<file path="config.mk">
export PLATFORM = ihp-sg13g2
export DESIGN_NAME = manchester_decode
export DESIGN_NICKNAME = d
export VERILOG_FILES = /design/src/rtl/manchester_decode.sv
export SDC_FILE = /design/constraint.sdc
export NUM_CORES = 1
export LEC_CHECK = 0
export BUFFER_PORTS_ARGS = -buffer_cell sg13g2_buf_2
export CORE_MARGIN = 22
export CORE_UTILIZATION = 35
export CTS_CLUSTER_DIAMETER = 150
export CTS_CLUSTER_SIZE = 6
export DETAILED_ROUTE_END_ITERATION = 10
export SYNTH_ARGS = -nofsm -noshare
export SYNTH_HDL_FRONTEND = slang
export SYNTH_SLANG_ARGS = --single-unit
</file>
<file path="constraint.sdc">
create_clock -name I_sys_clk -period 1.32 [get_ports I_sys_clk]
set_input_delay 0.066 -clock I_sys_clk [delete_from_list [all_inputs] [get_ports I_sys_clk]]
set_output_delay 0.066 -clock I_sys_clk [all_outputs]
set_load 0.005 [all_outputs]
</file>
<file path="src/rtl/manchester_decode.sv">
// manchester_decode: recovers one header+data+parity frame from a Manchester line.
// Build option MAN_DEC_RESYNC_EN: realign the sample grid on mid-bit edges.
module manchester_decode #(
  parameter int C_HALF_CLKS  = 3,
  parameter int C_SAMPLE_OFS = 1,
  parameter int C_DATA_W     = 16,
  parameter int C_HDR_HALF   = 3,
  parameter int C_IDLE_MIN   = 3
) (
  input  logic                I_sys_clk,
  input  logic                I_rst_n,
  input  logic                I_dec_en,
  input  logic                I_line,
  output logic [C_DATA_W-1:0] O_data,
  output logic                O_dec_done,
  output logic                O_par_err,
  output logic                O_man_err
);

  localparam int C_LAST = C_HDR_HALF + 2 * C_DATA_W + 1;
  localparam int CW = $clog2(C_HALF_CLKS);
  localparam int HW = $clog2(C_LAST + 1);
  localparam int IW = $clog2(C_IDLE_MIN + 1);

  localparam logic [CW-1:0] C_OFS  = CW'(C_SAMPLE_OFS);
  localparam logic [CW-1:0] C_CMAX = CW'(C_HALF_CLKS - 1);
  localparam logic [CW-1:0] C_ONE  = CW'(1);
  localparam logic [HW-1:0] C_TERM = HW'(C_LAST);
  localparam logic [HW-1:0] C_PARH = HW'(C_LAST - 1);
  localparam logic [HW-1:0] C_HEND = HW'(C_HDR_HALF - 1);
  localparam logic [IW-1:0] C_IMIN = IW'(C_IDLE_MIN);
  localparam logic          C_HODD = 1'(C_HDR_HALF % 2);

  typedef enum logic [1:0] {IDLE, HDR, DATA, DONE} state_t;

  state_t              S_state;
  logic                S_line_s1;
  logic                S_line_s2;
  logic [CW-1:0]       S_cnt_clk;
  logic [HW-1:0]       S_cnt_half;
  logic [IW-1:0]       S_low_cnt;
  logic [C_DATA_W-1:0] S_shift;
  logic                S_first;
  logic                S_par;
  logic                S_pend;
  logic                S_man;

  logic [CW-1:0]       S_clk_nxt;
  logic [HW-1:0]       S_half_nxt;
  logic                S_at_smp;
  logic                S_second;
  logic                S_last;
  logic                S_resync;

  always_comb begin
    S_clk_nxt  = S_cnt_clk + 1'b1;
    S_half_nxt = S_cnt_half;
    if (S_cnt_clk == C_CMAX) begin
      S_clk_nxt  = '0;
      S_half_nxt = S_cnt_half + 1'b1;
    end
  end

  assign S_at_smp = S_cnt_clk == C_OFS;
  assign S_second = S_cnt_half[0] ^ C_HODD;
  assign S_last   = S_cnt_half == C_TERM;

`ifdef MAN_DEC_RESYNC_EN
  logic S_line_s3;
  logic S_edge;

  always_ff @(posedge I_sys_clk or negedge I_rst_n) begin
    if (!I_rst_n) S_line_s3 <= 1'b0;
    else          S_line_s3 <= S_line_s2;
  end

  assign S_edge = S_line_s2 ^ S_line_s3;
  // A late edge after an equal second-half sample is the real mid-bit edge.
  assign S_resync = (S_state == DATA) && S_edge &&
    ((!S_second && (S_cnt_clk > C_OFS)) ||
     (S_second && ((S_cnt_clk <= C_OFS) || S_pend)));
`else
  assign S_resync = 1'b0;
`endif

  always_ff @(posedge I_sys_clk or negedge I_rst_n) begin
    if (!I_rst_n) begin
      S_state    <= IDLE;
      S_line_s1  <= 1'b0;
      S_line_s2  <= 1'b0;
      S_cnt_clk  <= '0;
      S_cnt_half <= '0;
      S_low_cnt  <= '0;
      S_shift    <= '0;
      S_first    <= 1'b0;
      S_par      <= 1'b0;
      S_pend     <= 1'b0;
      S_man      <= 1'b0;
      O_data     <= '0;
      O_dec_done <= 1'b0;
      O_par_err  <= 1'b0;
      O_man_err  <= 1'b0;
    end else begin
      S_line_s1  <= I_line;
      S_line_s2  <= S_line_s1;
      O_dec_done <= 1'b0;
      O_par_err  <= 1'b0;
      O_man_err  <= 1'b0;
      if (!I_dec_en) begin
        S_state    <= IDLE;
        S_cnt_clk  <= '0;
        S_cnt_half <= '0;
        S_low_cnt  <= '0;
        S_pend     <= 1'b0;
        S_man      <= 1'b0;
      end else begin
        unique case (S_state)
          IDLE: begin
            if (!S_line_s2) begin
              if (S_low_cnt != C_IMIN) S_low_cnt <= S_low_cnt + 1'b1;
            end else begin
              S_low_cnt <= '0;
              if (S_low_cnt == C_IMIN) begin
                S_state    <= HDR;
                S_cnt_clk  <= C_ONE;
                S_cnt_half <= '0;
                S_pend     <= 1'b0;
                S_man      <= 1'b0;
              end
            end
          end
          HDR: begin
            S_cnt_clk  <= S_clk_nxt;
            S_cnt_half <= S_half_nxt;
            if (S_at_smp && !S_line_s2) begin
              S_state   <= IDLE;
              S_low_cnt <= '0;
            end else if (S_at_smp && (S_cnt_half == C_HEND)) begin
              S_state <= DATA;
            end
          end
          DATA: begin
            if (S_resync) begin
              S_cnt_clk <= C_ONE;
              if (!S_second) S_cnt_half <= S_cnt_half + 1'b1;
            end else begin
              if (!(S_at_smp && S_last)) begin
                S_cnt_clk  <= S_clk_nxt;
                S_cnt_half <= S_half_nxt;
              end
              if (S_at_smp) begin
                if (!S_second) begin
                  S_first <= S_line_s2;
                  S_man   <= S_man | S_pend;
                  S_pend  <= 1'b0;
                  if (S_cnt_half == C_PARH) S_par <= S_line_s2;
                  else S_shift <= {S_shift[C_DATA_W-2:0], S_line_s2};
                end else if (S_last) begin
                  S_state    <= DONE;
                  O_data     <= S_shift;
                  O_dec_done <= 1'b1;
                  O_par_err  <= ~(^{S_par, S_shift});
                  O_man_err  <= S_man | (S_line_s2 == S_first);
                end else begin
                  S_pend <= S_line_s2 == S_first;
                end
              end
            end
          end
          DONE: begin
            S_state    <= IDLE;
            S_low_cnt  <= '0;
            S_cnt_clk  <= '0;
            S_cnt_half <= '0;
            S_pend     <= 1'b0;
            S_man      <= 1'b0;
          end
        endcase
      end
    end
  end

endmodule

</file>
; Yosys cells after proc, flatten, opt, wreduce, memory -nomap -nowiden
; Index checks and enable logic that the tools add are counted.
[word_totals]
reg_bits = 53
out_inout_bits = 19
elab_cells = 112
input_bits = 4
[op_classes]
n_eq_ne = 24
n_reduce_logical = 15
addsub = 3
n_bitwise = 5
muxes = 50
[ops]
columns = operator, count
row1 = $mux 2, 15
row2 = $mux 6, 5
row3 = $reduce_and 5->1, 5
row4 = $mux 1, 24
row5 = $ne 3x3->1 const B, 8
row6 = $pmux 6 s4, 1
row7 = $reduce_xor 17->1, 1
row8 = $pmux 2 s4, 2
row9 = $eq 6x6->1 const B, 2
row10 = $ne 4x4->1 const B, 3
row11 = $eq 2x2->1 const B, 4
row12 = $ne 4x1->1 const B, 2
row13 = $add 6x1->6 const B, 1
row14 = $eq 6x2->1 const B, 1
row15 = $pmux 1 s3, 2
row16 = $pmux 2 s3, 1
row17 = $reduce_and 3->1, 2
row18 = $reduce_and 6->1, 1
row19 = $add 2x1->2 const B, 2
row20 = $eq 2x1->1 const B, 2
row21 = $reduce_and 4->1, 1
row22 = $logic_and 1x1->1, 3
row23 = $not 1->1, 3
row24 = $logic_not 2->1, 1
row25 = other kinds (4), 5

; Logic depth before layout (Yosys ltp)
; Gate-level depths: netlist (run 1).
[depth]
word_depth = 7
depth_mapped = 8

; Worst setup path after synthesis (run 1)
; Ideal clock, no wire load.
[synth_timing]
kind = register -> register
start = register S_state[1]
end = register S_shift[6]
path_slack_ns = 0.148
setup_ns = 0.118
arrival_time_ns = 1.054
t_required_ns = 1.202
path_stages_with_launch = 8
cell_sequence = dfrbpq_1 -> nor2b_2 -> nand2_2 -> nor2_2 -> and2_2 -> nand2_2 -> buf_8 -> mux2_1
[synth_between]
elab_chain_cells = 2
[synth_lines]
columns = item, line
row1 = from (decl), 36  ; state_t S_state;
row2 = from (signal assigned), 88  ; S_state <= IDLE;
row3 = from (signal assigned), 110  ; S_state <= IDLE;
row4 = from (signal assigned), 124  ; S_state <= HDR;
row5 = $eq 2x2->1, 117  ; unique case (S_state)
row6 = $reduce_and 5->1 (no source line), --
row7 = to (signal assigned), 157  ; else S_shift <= {S_shift[C_DATA_W-2:0], S_line_s2};
row8 = to (decl), 42  ; logic [C_DATA_W-1:0] S_shift;
; No other way between the ends.
; A chain may end at the register's enable or synchronous reset.

; Worst setup path in the final report (run 1)
[layout_timing]
start = register S_state[1]
end = register S_cnt_half[4]
[layout_between]
elab_chain_cells = 3
elab_cells_between_ends = 10
[layout_lines]
columns = item, line
row1 = $eq 2x2->1 (tied with other cells), 117
row2 = $pmux 6 s4 or $ne 3x3->1 (tied branches), --
row3 = $mux 6 or $reduce_and 3->1 (tied branches), --
row4 = to (signal assigned), 134  ; S_cnt_half <= S_half_nxt;
row5 = to (signal assigned), 145  ; if (!S_second) S_cnt_half <= S_cnt_half + 1'b1;
row6 = to (signal assigned), 149  ; S_cnt_half <= S_half_nxt;
row7 = to (decl), 40  ; logic [HW-1:0] S_cnt_half;
; Parallel ways exist; a longest one is shown, timed or not.

==> results.toml, run 1 <==
[job]
maxCapViolations = 0

[placed_design]
portBuffers = 22
globalplace.congestion = 0.480
placed_area_sq_um = 4730
hpwl_um = 4520

[route]
vias = 1514
drc = 0
metal3_length_um = 2800
dr_wl_metal4_um = 143
wirelength_metal2_um = 3140
antenna_left = 0
drtIter0Drc = 72
routedWlPerCell_um = 24.2
drtPass1Iterations = 4
routed_via_density = 6.03
wl_um = 6080

[outcome]
status = "finished, final reports clean"

[critical_path]
r2r-end = "S_cnt_half[4]"
path_buf_inv = 2
slowest_delay_ps = 260
worstPathMaxFanout = 7
worst-endpoint-arrival_ps = 1290
critPathCaptureType = "flop"
reg2reg_from = "S_state[1]"
cpMostUsedCell = "o21ai_1"
crit_chain = "buf_1 -> nor2b_1 -> o21ai_1 -> o21ai_1 -> buf_2 -> o21ai_1 -> o21ai_1"
reg2reg_depth = 7
crit_family = "compound AO/OA/AOI/OAI gates"
crit_path_top_delay_cell = "o21ai_1"
worstPathRequired_ps = 1440
reg2reg_setup_slack_ps = 140
worstSetupStartpointType = "flop"
crit_type = "flop to flop"

[timing]
finalCriticalPeriod_ps = 1180
slew-limit-headroom_pct = 88.6
tns_ps = 0
rsz0062_at_grt = "false"
hold_viol_final = 0
setup-violations-final = 0
fin_skew_ps = 6.75
tightest_slew_ps = 285
drv_fanout = 0
hold_ws_ps = 47.6
maxSlewViolCount = 0
timing.fmax_ghz = 0.851
fin_crit_sh_pct = 89.0

[clock_tree]
htreeDepth = 3
clk_pin_slew_ps = 50
tritoncts = "done"
cts_max_path_buffers = 2
clock_latency_ps = 230
cts_buffers = 9
numClockSinks = 53
root_buffer = "buf_4"

[global_route]
grt_usage_pct = 3.59
grt_pass1_vias = 1585
overflow = 0
grt_pass1_wl_um = 9660
grt_start_max_net_pins = 9
grt_antenna_before_repair = 0

[cells_and_area]
synthToLayoutAreaGrowth_pct = 10.7
diodes = 0
nets = 254
utilization_pct = 39.9
design_area_sq_um = 4910
drive_above_1_share_pct = 20.7

[synthesis]
synth_mux_area_share_pct = 15.8
seq_area_frac_synth_pct = 58.5
synth-simple-area-share_pct = 11.0
synth_top_cell_by_area = "dfrbpq_1"
synth_common_cells = "dfrbpq_1 (53), mux2_1 (31), o21ai_1 (17)"
yosysUniqueCellTypes = 33
synth.most_common_cell = "dfrbpq_1"
netlist_area_sq_um = 4440
synth_top_area_share_pct = 58.5
synthTopCellsByArea = "dfrbpq_1 (58%), mux2_1 (13%), xnor2_1 (4.9%), o21ai_1 (3.5%), mux2_2 (3.1%)"
postSynthCellCount = 198
synth_comb_area_leader = "multiplexers"
synth_compound_area_share_pct = 5.31
postSynthAreaPerCell_sq_um = 22.4
ys_ff_latch = 53
synth_nets = 202
synth_xor_area_share_pct = 6.21
ys.flop_type = "dfrbpq_1"
synth_warnings = 1

[die]
die-area_sq_um = 24500
tap_cells = 0
die_w_um = 157
io_pins = 23
rows = 29
start_util_pct = 36.1
core_area_sq_um = 12300
die_height_um = 157

[power_and_ir_drop]
power.density_nw_per_um2 = 584
ir_worst_vdd_uv = 5480
leakage_nw = 485

[hold_path]
hp-start = "I_dec_en"
hold_class = "input pin to flop"
whs_path_depth = 3
hold_path_end = "S_state[1]"
## area by class of cell
class,count,area [sq um]
fill,759,7400
sequential,53,2600
clock buffer,9,131
timing repair buffer,46,421
multi-input combinational,133,1710
inverter,7,43.5
clock inverter,3,16.3
## cells by family after synthesis
family | after synthesis
compound gates | 25
xor+xnor | 19
buf+inv | 12
flops | 53
mux | 38
simple gates | 51
## worst min-delay path: stages
cell and delay (ps):
buf_2 100, o21ai_1 50, inv_1 30
## worst max-delay path by stage
| stage | to | startpoint | depth (start not counted) |
|---|---|---|---|
| after floorplan | S_shift[6] | S_state[1] | 7 |
| after global placement | S_cnt_half[4] | S_state[1] | 6 |
| after detailed placement | S_cnt_half[4] | S_state[1] | 6 |
| after CTS | S_cnt_half[4] | S_state[1] | 6 |
| after global routing | S_shift[13] | S_cnt_half[2] | 5 |
| final | S_cnt_half[4] | S_state[1] | 7 |
## report_power, final
| part | total [mW] | internal (mW) | switching, mW |
|---|---|---|---|
| sequential | 2.19 | 2.18 | 0.00875 |
| combinational | 0.0967 | 0.0377 | 0.0590 |
| clock | 0.587 | 0.258 | 0.328 |
| total | 2.87 | 2.47 | 0.396 |
## metrics by stage
stage          total power [mW]  worst slack (ps)  instances
6_report                   2.87               145        251
5_1_grt                    2.95              17.8        251
4_1_cts                    2.90              32.9        250
3_5_place_dp               2.31              56.2        237
3_3_place_gp               2.31              58.8        237
2_1_floorplan              2.27               148        198
## registers in the layout, summed over array words and instances (netlist names), 2 cells and up
register and flops:
S_cnt_half 6, S_cnt_clk 2, O_data 16, S_state 2, S_shift 16, S_low_cnt 2
## metal layers
layer	track usage [%]	up-vias	share of wire [%]
Metal5	0	-	0
Metal4	0	0	2.4
Metal3	6.15	23	46
Metal2	8.46	651	52
Metal1	-	840	-
## what timing repair did
item                       4_1_cts  5_1_grt
setup endpoints to repair        0       18
setup buffers                    0        1
hold buffers                     1        0
gates resized for setup          0        2
hold endpoints to repair         1        0
## cells in the final DEF (no fill, tap or decap), types with 2 or more instances in the layout
cell      Yosys  final
a21o_1        2      2
a21oi_1       5      5
and3_1        2      2
buf_1         1     18
buf_2         0     25
buf_4         0      9
buf_8         4      2
dfrbpq_1     53     53
inv_1         6      9
mux2_1       31     31
mux2_2        7      7
nand2_1       7      6
nand2_2       2      3
nand2b_1      3      3
nand3_1       3      3
nand3b_1      2      2
nand4_1       2      2
nor2_1       11     11
nor2b_1       3      3
nor3_1        4      4
nor4_1        3      3
o21ai_1      17     17
xnor2_1      15     15
xor2_1        4      4
Note: power is estimated with default switching activity, not from simulation.
==> inputs of run 2 (changes only) <==
--- a/config.mk
+++ b/config.mk
@@ -7,10 +7,11 @@
 export LEC_CHECK = 0
 export BUFFER_PORTS_ARGS = -buffer_cell sg13g2_buf_2
 export CORE_MARGIN = 22
-export CORE_UTILIZATION = 35
+export CORE_UTILIZATION = 56
 export CTS_CLUSTER_DIAMETER = 150
 export CTS_CLUSTER_SIZE = 6
 export DETAILED_ROUTE_END_ITERATION = 10
+export PLACE_DENSITY = 0.79
 export SYNTH_ARGS = -nofsm -noshare
 export SYNTH_HDL_FRONTEND = slang
 export SYNTH_SLANG_ARGS = --single-unit
==> run 2 against run 1 <==
  * Critical endpoint unchanged
  * Via count grew 1.3%
  * Sequential cell count is the same
  * Combinational power fell by 2%
  * Maximum frequency decreased by 4.8%
  * Final cell count is 0.40% lower
  * Wire length fell by 1.8%
  * Clock power shrank 2%
  * Sequential power barely moved
  * Largest cell class unchanged
  * Register-to-register slack got worse by 60 ps
==> results.toml, run 2 (same netlist as run 1, synthesis figures left out) <==
[outcome]
status = "finished, final reports clean"

[power_and_ir_drop]
pwr-share-comb_pct = 3.3
power.density_nw_per_um2 = 583
switchingPower_mw = 0.386
sw_frac_of_total_pct = 13.5
p_total_mw = 2.86
leakage_nw = 205
ir_worst_vdd_uv = 3900
power_frac_clock_pct = 20.2
p_seq_share_pct = 76.5
p_int_mw = 2.47

[critical_path]
reg2reg_setup_slack_ps = 90
worstPathRequired_ps = 1430
worstSetupStartpointType = "flop"
cpMostUsedCell = "o21ai_1"
reg2reg_depth = 7
r2r-end = "S_cnt_half[4]"
crit_path_top_delay_cell = "o21ai_1"
worst-endpoint-arrival_ps = 1350
critPathCaptureType = "flop"
slowest_delay_ps = 270
crit_chain = "buf_1 -> nor2b_1 -> o21ai_1 -> o21ai_1 -> buf_2 -> o21ai_1 -> o21ai_1"
crit_type = "flop to flop"
reg2reg_from = "S_state[1]"
worstPathMaxFanout = 7

[global_route]
grt_pass1_wl_um = 9690
grt_antenna_before_repair = 0
grt_usage_pct = 4.90
overflow = 0
grt_pass1_vias = 1599
grtUsagemetal2_pct = 12.9
use_metal3_pct = 7.38
grt_start_max_net_pins = 9
busiest_layer = "Metal2"
metal4_usage_pct = 0

[route]
wirelength_metal2_um = 3330
drc = 0
dr_wl_metal4_um = 97
drtIter0Drc = 78
routed_via_density = 6.13
wl_um = 5970
routedWlPerCell_um = 23.9
drtPass1Iterations = 4
vias = 1533
antenna_left = 0
metal3_length_um = 2540

[die]
die_height_um = 133
start_util_pct = 57.5
tap_cells = 0
die-area_sq_um = 17700
rows = 23
die_w_um = 133
core_area_sq_um = 7720
io_pins = 23

[cells_and_area]
stdcell_count = 250
final_common_cell = "dfrbpq_1"
design_area_sq_um = 4900
nets = 253
drive_above_1_share_pct = 20.8
diodes = 0
final_cell_mix = "dfrbpq_1 (53), mux2_1 (31), buf_2 (25), o21ai_1 (17), buf_1 (16)"
synthToLayoutAreaGrowth_pct = 10.4
reg_top3 = "O_data: 16 flops, S_shift: 16 flops, S_cnt_half: 6 flops"

[timing]
finalCriticalPeriod_ps = 1230
drv_fanout = 0
maxSlewViolCount = 0
fin_crit_sh_pct = 93.5
tns_ps = 0
fin_skew_ps = 6.50
timing.fmax_ghz = 0.810
slew-limit-headroom_pct = 87.8
setup-violations-final = 0
hold_viol_final = 0
tightest_slew_ps = 305

[placed_design]
dp.cells = 236
portBuffers = 22
hpwl_um = 4570
placed_area_sq_um = 4720
globalplace.congestion = 0.473

[hold_path]
whs_path_depth = 3
hold_class = "input pin to flop"
hold_path_end = "S_state[1]"
hp-start = "I_dec_en"

[job]
maxCapViolations = 0

[clock_tree]
clock_latency_ps = 230
htreeDepth = 3
numClockSinks = 53
cts_buffers = 9
clk_pin_slew_ps = 50
root_buffer = "buf_4"
tritoncts = "done"
cts_max_path_buffers = 2
run 2: what timing repair did:
action / in CTS / in global routing
hold buffers: 1 / 0
endpoints found under the setup margin: 0 / 9
gates resized for setup: 0 / 1
endpoints found under the hold margin: 1 / 0
setup buffers: 0 / 1
run 2: worst max path at each step:
stage / end / from / slack (ps) / cells past startpoint
floorplan: S_shift[6] / S_state[1] / 150 / 7
global placement: S_cnt_half[4] / S_state[1] / 60 / 6
detailed placement: S_cnt_half[4] / S_state[1] / 60 / 6
CTS: S_cnt_half[4] / S_state[1] / 30 / 6
global route: S_cnt_half[5] / S_state[1] / -6 / 7
finish: S_cnt_half[4] / S_state[1] / 90 / 7
run 2: power by group through the flow:
| stage | clock (mW) | sequential (mW) | combinational [mW] |
|---|---|---|---|
| 2_1_floorplan | 0 | 2.21 | 0.0577 |
| 3_3_place_gp | 0 | 2.22 | 0.0901 |
| 3_5_place_dp | 0 | 2.22 | 0.0917 |
| 4_1_cts | 0.598 | 2.19 | 0.0941 |
| 5_1_grt | 0.636 | 2.19 | 0.105 |
| 6_report | 0.576 | 2.19 | 0.0950 |
run 2: metal layers:
layer   vias up  part of all wire [%]
Metal4        2                   1.6
Metal1      837                     -
Metal2      655                    56
Metal5        -                  0.10
Metal3       39                    42
run 2: critical path: cells and delay by family (launching register included):
kind | cells | cell delay, ps
AO/OA/AOI/OAI | 4 | 560
flip-flops | 1 | 190
buffers and inverters | 2 | 270
AND/OR/NAND/NOR | 1 | 90
run 2: cell type report:
class,instances,area [sq um]
Timing Repair Buffer,45,412
Inverter,7,43.5
Multi-Input combinational cell,133,1700
Clock inverter,3,16.3
Fill cell,366,2820
Sequential cell,53,2600
Clock buffer,9,131
run 2: per-stage QoR:
step	hold WS [ps]	setup slack, ps	util [%]
floorplan	98.2	148	-
global placement	159	63.6	61.2
detailed placement	161	60.5	61.2
CTS	39.5	29.1	63.3
global route	47.3	-6.39	63.5
finish	50.3	85.5	63.5
==> inputs of run 3 (changes only) <==
==> constraint.sdc (replaced) <==
create_clock -name I_sys_clk -period 1.32 [get_ports I_sys_clk]
set_input_delay 0.198 -clock I_sys_clk [delete_from_list [all_inputs] [get_ports I_sys_clk]]
set_output_delay 0.198 -clock I_sys_clk [all_outputs]
set_load 0.005 [all_outputs]
==> run 3 against run 2 <==
  * Setup slack gained 30 ps
  * Sequential power is essentially flat
  * Register-to-register slack better by 30 ps
  * Clock-buffer cell count is the same
  * Global-route usage up 0.22 points
  * Utilization down 0.16 points
  * Largest cell class unchanged
  * Critical path type unchanged
  * Clock skew fell by 1.9 ps
  * Power grew 0.13%
==> results.toml, run 3 (same netlist as run 1, synthesis figures left out) <==
[die]
io_pins = 23
die_w_um = 133
rows = 23
start_util_pct = 57.5
die_height_um = 133
die-area_sq_um = 17700
core_area_sq_um = 7720
tap_cells = 0

[timing]
hold_viol_final = 0
tns_ps = 0
hold_ws_ps = 50.3
drv_fanout = 0
setup-violations-final = 0
rsz0062_at_grt = "false"
timing.fmax_ghz = 0.830
tightest_slew_ps = 256
fin_crit_sh_pct = 91.2
slew-limit-headroom_pct = 89.8
fin_skew_ps = 4.63
layout_setup_ws_ps = 116
finalCriticalPeriod_ps = 1200
maxSlewViolCount = 0

[clock_tree]
cts_buffers = 9
tritoncts = "done"
clk_pin_slew_ps = 50
cts_max_path_buffers = 2
clock_latency_ps = 230
cts_hold_buf = 0
root_buffer = "buf_4"
numClockSinks = 53
htreeDepth = 3

[route]
routedWlPerCell_um = 24.3
antenna_left = 0
vias = 1548
routed_via_density = 6.19
drtPass1Iterations = 4
wl_um = 6090
drtIter0Drc = 78
drc = 0

[critical_path]
reg2reg_depth = 7
crit_path_top_delay_cell = "dfrbpq_1"
worstPathMaxFanout = 8
worstPathRequired_ps = 1430
crit_chain = "nor2b_2 -> nand2_2 -> nor2_2 -> nand2_1 -> inv_2 -> buf_4 -> mux2_1"
critPathCaptureType = "flop"
worstSetupStartpointType = "flop"
r2r-end = "O_data[5]"
path_buf_inv = 2
crit_type = "flop to flop"
reg2reg_setup_slack_ps = 120
path_depth = 7
reg2reg_from = "S_state[1]"
slowest_delay_ps = 180
crit_family = "simple AND/OR/NAND/NOR gates"
worst-endpoint-arrival_ps = 1320

[cells_and_area]
multi_input_area_sq_um = 1700
regArea_sq_um = 2600
final_cell_mix = "dfrbpq_1 (53), mux2_1 (31), buf_2 (25), o21ai_1 (17), buf_1 (17)"
nets = 253
final_common_cell = "dfrbpq_1"
synthToLayoutAreaGrowth_pct = 10.1
nFillCells = 367
design_area_sq_um = 4890
reg_top3 = "O_data: 16 flops, S_shift: 16 flops, S_cnt_half: 6 flops"
utilization_pct = 63.3
stdcell_count = 250
diodes = 0
drive_above_1_share_pct = 20.8

[global_route]
grt_usage_pct = 5.12
grt_antenna_before_repair = 0
grt_start_max_net_pins = 9
overflow = 0
grt_pass1_vias = 1633
grt_pass1_wl_um = 9970

[power_and_ir_drop]
sw_frac_of_total_pct = 13.7
ir_worst_vdd_uv = 2910
p_int_mw = 2.47
pwr-share-comb_pct = 3.4
leakage_nw = 206
p_total_mw = 2.86
power_frac_clock_pct = 20.2
power.density_nw_per_um2 = 586
switchingPower_mw = 0.391
p_seq_share_pct = 76.4

[hold_path]
hold_class = "input pin to flop"
hold_path_end = "S_line_s1"
hp-start = "I_line"
whs_path_depth = 1

[placed_design]
globalplace.congestion = 0.473
post-place-ws_ps = 87.9
dp.cells = 237
placed_area_sq_um = 4730
portBuffers = 22
hpwl_um = 4530

[outcome]
status = "finished, final reports clean"

[job]
maxCapViolations = 0
==> run 3: final cells by class <==
| cell class | instances | area share, % |
|---|---|---|
| repair buffers | 45 | 8.24 |
| clock buffers | 9 | 2.67 |
| flip-flops and latches | 53 | 53.1 |
| clock inverters | 3 | 0.334 |
| inverters | 7 | 0.817 |
| multi-input cells | 133 | 34.8 |
==> run 3: repair_timing <==
action / CTS / global route
endpoints found under the setup margin: 0 / 13
gates resized for setup: 0 / 1
setup buffers: 0 / 1
==> run 3: power by group through the flow <==
stage               Combinational (mW)  Clock, mW  Sequential (mW)
finish                          0.0970      0.580             2.19
global route                     0.107      0.660             2.18
CTS                             0.0960      0.606             2.18
detailed placement              0.0951          0             2.22
global placement                0.0920          0             2.22
floorplan                       0.0577          0             2.21
==> run 3: worst max-delay path by stage <==
stage,end,start
finish,O_data[5],S_state[1]
global route,O_data[5],S_cnt_half[4]
CTS,S_cnt_half[4],S_state[1]
detailed placement,S_cnt_half[4],S_state[1]
global placement,S_cnt_half[4],S_state[1]
floorplan,S_shift[6],S_state[1]
==> run 3: metal layers <==
metal | vias up | global-route usage [%] | routed length (um)
Metal5 | - | 0 | 42
Metal3 | 13 | 7.50 | 2590
Metal1 | 837 | - | -
Metal2 | 694 | 13.8 | 3400
Metal4 | 4 | 0 | 53
